--- config.mk ---
export PLATFORM = asap7
export DESIGN_NAME = bram_lsu_align1
export DESIGN_NICKNAME = d
export VERILOG_FILES = /design/src/rtl/bram_pkg.sv /design/src/rtl/bram_lsu_extend.sv /design/src/rtl/bram_lsu_align1.sv
export SDC_FILE = /design/constraint.sdc
export NUM_CORES = 1
export LEC_CHECK = 0
export BUFFER_PORTS_ARGS = -buffer_cell BUFx2_ASAP7_75t_R
export CORE_MARGIN = 2
export CORE_UTILIZATION = 50
export CORNER = WC
export CTS_CLUSTER_SIZE = 24
export DETAILED_ROUTE_END_ITERATION = 12
export PLACE_DENSITY = 0.79
export SETUP_SLACK_MARGIN = 2.0
export SLEW_MARGIN = 0
export SYNTH_ARGS = -nofsm -noshare
export SYNTH_HDL_FRONTEND = slang
export SYNTH_SLANG_ARGS = --single-unit
--- constraint.sdc ---
# times in ps, capacitances in fF
create_clock -name clock -period 425 [get_ports clock]
set_clock_uncertainty 5 [all_clocks]
set_input_delay 42.5 -clock clock [delete_from_list [all_inputs] [get_ports clock]]
set_output_delay 42.5 -clock clock [all_outputs]
set_load 1 [all_outputs]
--- src/rtl/bram_pkg.sv ---
// Shared types and constants for the block-RAM load/store front end.
//   size_e      : access size encoding carried on req_size (reserved behaves as word)
//   lsu_state_e : front-end FSM states, also exported on the debug state port
//   MEM_WSIZE_WORD : constant driven on the RAM wsize port (RAM always writes 4 bytes)
package bram_pkg;

    typedef enum logic [1:0] {
        SZ_BYTE = 2'd0,
        SZ_HALF = 2'd1,
        SZ_WORD = 2'd2,
        SZ_RSVD = 2'd3
    } size_e;

    typedef enum logic [1:0] {
        ST_IDLE  = 2'd0,
        ST_LOAD  = 2'd1,
        ST_MERGE = 2'd2,
        ST_RESP  = 2'd3
    } lsu_state_e;

    localparam logic [2:0] MEM_WSIZE_WORD = 3'd4;

    // Reserved size is handled exactly like a full word.
    function automatic logic is_word(input size_e s);
        return (s == SZ_WORD) || (s == SZ_RSVD);
    endfunction

endpackage

--- src/rtl/bram_lsu_extend.sv ---
// Combinational load-data extender.
//   rdata_i  : 32-bit word read from the RAM, byte at the access address in [7:0]
//   size_i   : access size (byte / half / word; reserved treated as word)
//   sign_i   : 1 = sign-extend byte/half, 0 = zero-extend; ignored for words
//   ext_o    : extended 32-bit load result
module bram_lsu_extend
    import bram_pkg::*;
(
    input  logic [31:0] rdata_i,
    input  size_e       size_i,
    input  logic        sign_i,
    output logic [31:0] ext_o
);

    always_comb begin
        ext_o = rdata_i;
        case (size_i)
            SZ_BYTE: ext_o = {{24{sign_i & rdata_i[7]}}, rdata_i[7:0]};
            SZ_HALF: ext_o = {{16{sign_i & rdata_i[15]}}, rdata_i[15:0]};
            default: ext_o = rdata_i;
        endcase
    end

endmodule

--- src/rtl/bram_lsu_align1.sv ---
// Load/store front end for a 2^AW-byte, byte-addressed 32-bit block RAM with a
// one-cycle registered read and no byte enables.
//   clock, reset_n            : single clock, synchronous active-low reset
//   req_valid/req_ready       : request handshake (one request in flight)
//   req_write/size/signed     : store/load, access size, load sign-extension
//   req_addr/req_wdata        : byte address (any alignment), LSB-justified store data
//   rsp_valid/rsp_ready       : load response handshake; rsp_data is the extended result
//   mem_raddr/waddr/wdata/wsize/wren, mem_rdata : RAM interface
//   dbg_state                 : current FSM state, for observation only
//
// Handshake rule: a transfer happens on a rising edge where valid && ready are
// both high; once raised, rsp_valid and rsp_data stay constant until that edge.
//
// Byte/half stores become read-modify-write: the RAM read is issued in the
// accept cycle and the merged word is written back in the following MERGE cycle.
module bram_lsu_align1
    import bram_pkg::*;
#(
    parameter int AW = 11,
    parameter int DW = 32
) (
    input  logic          clock,
    input  logic          reset_n,
    input  logic          req_valid,
    output logic          req_ready,
    input  logic          req_write,
    input  logic [1:0]    req_size,
    input  logic          req_signed,
    input  logic [AW-1:0] req_addr,
    input  logic [DW-1:0] req_wdata,
    output logic          rsp_valid,
    input  logic          rsp_ready,
    output logic [DW-1:0] rsp_data,
    output logic [AW-1:0] mem_raddr,
    output logic [AW-1:0] mem_waddr,
    output logic [DW-1:0] mem_wdata,
    output logic [2:0]    mem_wsize,
    output logic          mem_wren,
    input  logic [DW-1:0] mem_rdata,
    output logic [1:0]    dbg_state
);

    lsu_state_e    state_q, state_d;
    logic [AW-1:0] addr_q, addr_d;
    logic [15:0]   wdata_q, wdata_d;   // only the low half is ever merged
    size_e         size_q, size_d;
    logic          signed_q, signed_d;
    logic [DW-1:0] rsp_data_q, rsp_data_d;

    logic          ready_raw;
    logic          wren_raw;
    logic [DW-1:0] ext_data;
    size_e         req_size_e;

    assign req_size_e = size_e'(req_size);

    bram_lsu_extend u_extend (
        .rdata_i (mem_rdata),
        .size_i  (size_q),
        .sign_i  (signed_q),
        .ext_o   (ext_data)
    );

    always_ff @(posedge clock) begin
        if (!reset_n) begin
            state_q    <= ST_IDLE;
            addr_q     <= '0;
            wdata_q    <= '0;
            size_q     <= SZ_BYTE;
            signed_q   <= 1'b0;
            rsp_data_q <= '0;
        end else begin
            state_q    <= state_d;
            addr_q     <= addr_d;
            wdata_q    <= wdata_d;
            size_q     <= size_d;
            signed_q   <= signed_d;
            rsp_data_q <= rsp_data_d;
        end
    end

    always_comb begin
        state_d    = state_q;
        addr_d     = addr_q;
        wdata_d    = wdata_q;
        size_d     = size_q;
        signed_d   = signed_q;
        rsp_data_d = rsp_data_q;
        ready_raw  = 1'b0;
        rsp_valid  = 1'b0;
        wren_raw   = 1'b0;
        // Outside IDLE the read address parks on the latched address.
        mem_raddr  = addr_q;
        mem_waddr  = addr_q;
        mem_wdata  = req_wdata;

        case (state_q)
            ST_IDLE: begin
                ready_raw = 1'b1;
                mem_raddr = req_addr;
                mem_waddr = req_addr;
                if (req_valid) begin
                    addr_d   = req_addr;
                    size_d   = req_size_e;
                    signed_d = req_signed;
                    wdata_d  = req_wdata[15:0];
                    if (!req_write) begin
                        state_d = ST_LOAD;
                    end else if (is_word(req_size_e)) begin
                        wren_raw = 1'b1;
                    end else begin
                        state_d = ST_MERGE;
                    end
                end
            end
            ST_LOAD: begin
                rsp_data_d = ext_data;
                state_d    = ST_RESP;
            end
            ST_MERGE: begin
                wren_raw = 1'b1;
                if (size_q == SZ_BYTE) begin
                    mem_wdata = {mem_rdata[31:8], wdata_q[7:0]};
                end else begin
                    mem_wdata = {mem_rdata[31:16], wdata_q};
                end
                state_d = ST_IDLE;
            end
            ST_RESP: begin
                rsp_valid = 1'b1;
                if (rsp_ready) begin
                    state_d = ST_IDLE;
                end
            end
            default: state_d = ST_IDLE;
        endcase
    end

    // Gating with reset_n drops any write (including a pending merge) while in reset.
    assign mem_wren  = wren_raw & reset_n;
    assign req_ready = ready_raw & reset_n;
    assign mem_wsize = MEM_WSIZE_WORD;
    assign rsp_data  = rsp_data_q;
    assign dbg_state = state_q;

endmodule

==> results.md, run 1 <==
- HP Class: input port to register
- Internal: 0.3033 mW
- Unrepaired setup endpoints after global routing: yes
- Clk buf depth: 2
- Setup crit end: mem_wdata[13]
- Nets: just over 700
- CP Data Required Time: 378 ps
- Final HPWL DP: 1095 um
- Count of final max-slew check failures: 0
- Number of remaining DRC errors: 0
- PwrDens: 5913 mW/mm2
- Largest delay share family, worst path: flip-flops
- Die ar.: 211.2 um2
- Xor and xnor area share after synthesis: 0%
- Hold_ws: just under 9 ps
- Vias in the first global route: 4405
- Clock tree sinks: 64
- Failing checks: negative setup slack
- Final hold violation count: 0
- Logic pwr share: 32.3%
- H-Tree Level Count: 3
- Crit path depth: 4
- Average wire per standard cell: 2.140 um
- Commonest cells after routing, fill and taps aside: BUFx2, OA211x2, AO21x1, DFFHQNx1, NAND2x1
- Clock Power Share: 29.0%
- Fill count: roughly 560
- Layout Utilization: 66.89%
- M4 routed WL: 165 um
- FF+latch area: 18.69 um2
- Leak Pwr: 942.5 nW
- Total Power: 0.4251 mW
- Worst-Skew Late Latency: approximately 96 ps
- Placer congestion estimate: 0.5773
- Die width: 14.53 um
- Fmax: 2.196 GHz
- Outcome: finished, violations left
- Worst Path Buf+Inv: 1
- Clock slew at reported path FFs: 59 ps
- M3 wire length: 715 um
- Simple-gate area share of the yosys netlist: 18.02%
- Slew HR: 41.33%
- Crit path cell chain: AND2x4 -> OA211x2 -> AO21x1 -> BUFx3
- Worst VDD drop: 3.339 mV
- Main combinational cell family by area after synthesis: compound AO/OA/AOI/OAI gates
- Drt pass-1 iters: 3
- Setup ws final: -30.33 ps
- DRT iter0 DRCs: 125
- Cells after Synth: 478
- Netlist cell types: 21
- Final Setup Violations: 55
- M2 Wirelength: approximately 500 um
- R2R Path Start: dbg_state[0]
- Worst path max stage delay: approximately 130 ps
- CP Capture Type: output pin
- Complex-gate fraction of the synthesized area: 27.59%
- Power share of the sequential group: 38.7%
- Vias per cell: 6.595
- Yosys reg bits: 64
- DRT antenna net count: 0
- Worst Path Arrival: ~400 ps
- # IOs: 177
- Synth warn: 1
- Final worst-path cycle share: 107.1%
- Fin crit period: 455.3 ps
- Adder-Cell Fraction of Synth Area: 0%
- CP Launch Type: register
- DR vias: between 4000 and 5000
- Root Buffer: BUFx2
- Post-synthesis sequential area ratio: between 30% and 40%
- TritonCTS buffer count: 9
- Setup TNS: -1226 ps
- Tightest Pin Transition: 187.8 ps
- Starting density of the core: 51.63%
- Num rows: 38
- Synthesized area per cell: 0.1161 um2
- Max Used Layer: M5
- R2R setup slack: 25 ps
- Switching Power: 0.1209 mW
- Dpl cell area: 61.99 um2
- First-pass GRT wire length: 2240 um
- Largest net degree at the start of global routing: 45
- Crit path kind: register to output pin
- GRT Total Usage: under 10%
- Slowest cell on the critical path: DFFHQNx2
- CP Max Fanout: 9
- Core box area: 107.5 um2
- CTS tree: done
- Area of the multi-input gates: 25.84 um2
- Share of post-route cells with drive strength above 1: 62.65%
- Total grt overflow: 0
- Diodes inserted: 0
- Cell Area, Synth: 55.49 um2
- Most common cell after layout, fill and taps aside: BUFx2
- Post-Route WL: 1549 um
- Number of buffers added on ports: 173
- Cells on worst reg2reg path: 7
- Sw Share: 28.44%
- Area Overhead vs Synth: 29.56%
- Post-layout instance area: approximately 72 um2
- Max cap viols: 0
- Worst r2r dst: rsp_data[22]
- Die height: 14.53 um
- Critical Path Source: dbg_state[0]
## cells in the mapped netlist
master	number	area share, %
OA211x2	70	15
AND2x2	25	3.9
AOI21x1	1	0.21
BUFx3	31	4.9
INVx1	39	3.1
NAND2x2	2	0.53
OR2x2	2	0.32
TIELOx1	1	0.079
OA21x2	14	2.6
NOR2x1	9	1.4
AND5x1	1	0.21
OR3x2	1	0.18
AND4x1	3	0.55
BUFx2	65	8.5
AO21x1	64	10
DFFHQNx1	64	34
INVx4	1	0.16
NAND2x1	51	8.0
TIEHIx1	1	0.079
BUFx6f	15	3.9
AND3x1	18	2.8
## power by group through the flow
stage	combinational, mW	clock (mW)	sequential, mW
6_report	0.137	0.123	0.165
5_1_grt	0.144	0.128	0.165
2_1_floorplan	0.0975	0	0.170
4_1_cts	0.128	0.124	0.164
3_5_place_dp	0.116	0	0.170
3_3_place_gp	0.115	0	0.170
## flip-flops by register name, summed over array words and instances (netlist names)
name       flops
rsp_data      32
dbg_state      2
size_q         2
signed_q       1
wdata_q       16
addr_q        11
## per-layer routing
metal / up-vias / track usage [%]
M1: 1858 / -
M2: 2431 / 15.46
M3: 356 / 15.93
M4: 130 / 3.626
M5: 0 / 5.098
M6: 0 / 0
M7: - / 0
## worst register-to-register path, stage delays in order (launching register included)
cell,delay (ps)
DFFHQNx2,133
BUFx3,45
BUFx6f,27
INVx5,14
BUFx2,27
BUFx4,52
AO21x1,38
OA211x2,39
## cell type report
type	count	area share (%)
Sequential cell	64	26.00
Clock inverter	3	0.4056
Inverter	40	2.555
Multi-Input combinational cell	261	35.94
Tap cell	76	3.083
Clock buffer	13	2.576
Tie cell	3	0.1825
Timing Repair Buffer	264	29.26
## per-stage QoR
step | cells | setup slack, ps
finish | 724 | -30.33
detailed placement | 632 | 39.69
global route | 724 | -46.88
floorplan | 479 | 54.07
global placement | 632 | 46.36
CTS | 696 | -28.39
## how the worst min path moves through the flow
stage                  startpoint           end  slack [ps]  depth (start not counted)
floorplan               rsp_ready  dbg_state[0]          68                          2
global placement      req_size[0]     size_q[0]          94                          2
detailed placement   mem_rdata[2]   rsp_data[2]          94                          2
CTS                     rsp_ready  dbg_state[0]           3                          4
global route        mem_rdata[20]  rsp_data[20]         0.6                          3
finish              req_wdata[10]   wdata_q[10]           9                          3
## cells by family after synthesis
group	Yosys count
AOI/OAI and AO/OA	149
buffers and inverters	151
DFF	64
other	2
and+or+nand+nor	112
## repair_timing
| action | CTS | global route |
|---|---|---|
| gates cloned | 3 | 3 |
| hold buffers | 42 | 18 |
| gates resized for setup | 45 | 41 |
| setup endpoints to repair | 59 | 57 |
| setup buffers | 3 | 7 |
| pin swaps | 1 | 2 |
| endpoints found under the hold margin | 40 | 18 |
Power figures use the tool's default switching activity.
==> run 2: changes to the inputs <==
==> constraint.sdc (replaced) <==
# times in ps, capacitances in fF
create_clock -name clock -period 425 [get_ports clock]
set_clock_uncertainty 5 [all_clocks]
set_input_delay 85 -clock clock [delete_from_list [all_inputs] [get_ports clock]]
set_output_delay 85 -clock clock [all_outputs]
set_load 1 [all_outputs]
==> results.md, run 2 (synthesis results as in run 1) <==
- # IOs: 177
- Worst VDD drop: 2.593 mV
- H-Tree Level Count: 3
- CTS tree: done
- Fmax: 2.041 GHz
- Drt pass-1 iters: 4
- M3 wire length: 681 um
- Outcome: finished, violations left
- PwrDens: between 5000 and 6000 mW/mm2
- Leak Pwr: around 960 nW
- Diodes inserted: 0
- Worst Path Arrival: 400 ps
- CP Capture Type: output pin
- Fill count: 545
- Total grt overflow: 0
- Clock Power Share: a little over a quarter
- HP Class: input port to register
- CTS hold repair buffers: 0
- Max FFs per register: 32
- Root Buffer: BUFx2
- First-pass GRT wire length: around 2300 um
- Power share of the sequential group: 40.0%
- CP Max Fanout: 12
- Crit path kind: register to output pin
- Cell Count, Final, Fillers Out: just under 700
- Final worst-path cycle share: 115.3%
- Average wire per standard cell: 2.237 um
- Tightest Pin Transition: ~150 ps
- Internal: 0.2962 mW
- Number of remaining DRC errors: 0
- CP Data Required Time: about 340 ps
- Slew HR: a little over half
- Core box area: about 110 um2
- M4 routed WL: 172 um
- DRT antenna net count: 0
- Count of final max-slew check failures: 0
- Die ar.: 211.2 um2
- Vias in the first global route: 4422
- CP Launch Type: register
- DR vias: about 4500
- Switching Power: 0.1157 mW
- Die height: 14.53 um
- Clock slew at reported path FFs: 49 ps
- Cells on worst reg2reg path: 6
- TritonCTS buffer count: 9
- Commonest cells after routing, fill and taps aside: BUFx2, OA211x2, AO21x1, DFFHQNx1, BUFx3
- Nets: 680
- Most common cell after layout, fill and taps aside: BUFx2
- DP Worst Slack: 8.178 ps
- Largest net degree at the start of global routing: 35
- Post-Route WL: ~1500 um
- Failing checks: negative setup slack
- Starting density of the core: 51.63%
- Worst-Skew Late Latency: 91 ps
- Clock tree sinks: 64
- Setup ws final: -65.06 ps
- GRT Total Usage: ~8.4%
- Final hold violation count: 0
- Logic pwr share: 33.9%
- Fin crit period: 490.1 ps
- Clk buf depth: 2
- Final HPWL DP: roughly 1100 um
- Max cap viols: 0
- Placed cells: between 600 and 700
- Final Setup Violations: 57
- Vias per cell: 6.702
- Num rows: 38
- Share of post-route cells with drive strength above 1: 61.79%
- Sw Share: 28.01%
- M2 Wirelength: 485 um
- Hold Path Cell Cnt: 3
- Die width: between 10 and 15 um
- Unrepaired setup endpoints after global routing: yes
- Number of buffers added on ports: 173
- Placer congestion estimate: 0.5646
- Area Overhead vs Synth: 27.90%
- DRT iter0 DRCs: between 100 and 150
run 2: cell types whose count changed in the layout (fill, tap and decap cells not counted), moves of 2 or more:
cell	before	now
BUFx2	219	142
BUFx3	40	62
NOR2x1	8	0
NOR2x2	1	9
BUFx12f	2	9
NAND2x1	44	40
NAND2x2	9	13
BUFx6f	11	13
INVx5	2	0
run 2: final cells by class:
type	count	area, um2	share of cell area, %
Tie cell	3	0.1312	0.1849
Inverter	40	1.881	2.650
Sequential cell	64	18.68	26.31
Multi-Input combinational cell	262	26.75	37.70
Timing Repair Buffer	217	19.48	27.44
Tap cell	76	2.216	3.122
Clock buffer	16	1.837	2.588
run 2: worst max-delay path, stage by stage (launching register included):
cell and delay (ps):
DFFHQNx1 94, NAND2x1 34, BUFx6f 43, NAND2x1 16
OA211x2 54, AO21x1 36, BUFx3 29
run 2: power groups by stage:
stage	Sequential, mW	Combinational, mW	Clock (mW)
5_1_grt	0.166	0.147	0.113
3_5_place_dp	0.170	0.118	0
3_3_place_gp	0.170	0.117	0
2_1_floorplan	0.170	0.0975	0
6_report	0.165	0.140	0.108
4_1_cts	0.164	0.138	0.109
run 2: worst paths after layout:
path	startpoint	endpoint	slack, ps
max	size_q[0]	mem_wdata[9]	-65
max reg2reg	dbg_state[1]	rsp_data[30]	25
min	rsp_ready	dbg_state[1]	28
min reg2reg	signed_q	signed_q	120
run 2: metrics by stage:
step	hold WS [ps]	total power [mW]	TNS (ps)	util, %	cell area, um2
after global routing	20.22	0.4257	-4264	66.03	70.98
after CTS	25.86	0.4111	-3124	65.29	70.17
after detailed placement	119.4	0.2881	0	58.27	62.64
after floorplan	110.7	0.2671	0	-	55.54
after global placement	120.3	0.2868	0	58.27	62.64
final	28.13	0.4129	-3306	66.03	70.98
run 2: timing repair:
item / CTS / global route
setup buffers: 14 / 4
resized for setup: 125 / 17
endpoints found under the setup margin: 59 / 90
pin swaps: 18 / 6
gates cloned: 8 / 1
run 2: layer usage:
| metal | share of wire, % | track usage, % |
|---|---|---|
| M4 | 11 | 4.035 |
| M5 | 12 | 5.802 |
| M2 | 32 | 15.52 |
| M3 | 45 | 16.03 |
| M7 | 0 | 0 |
| M6 | 0 | 0 |
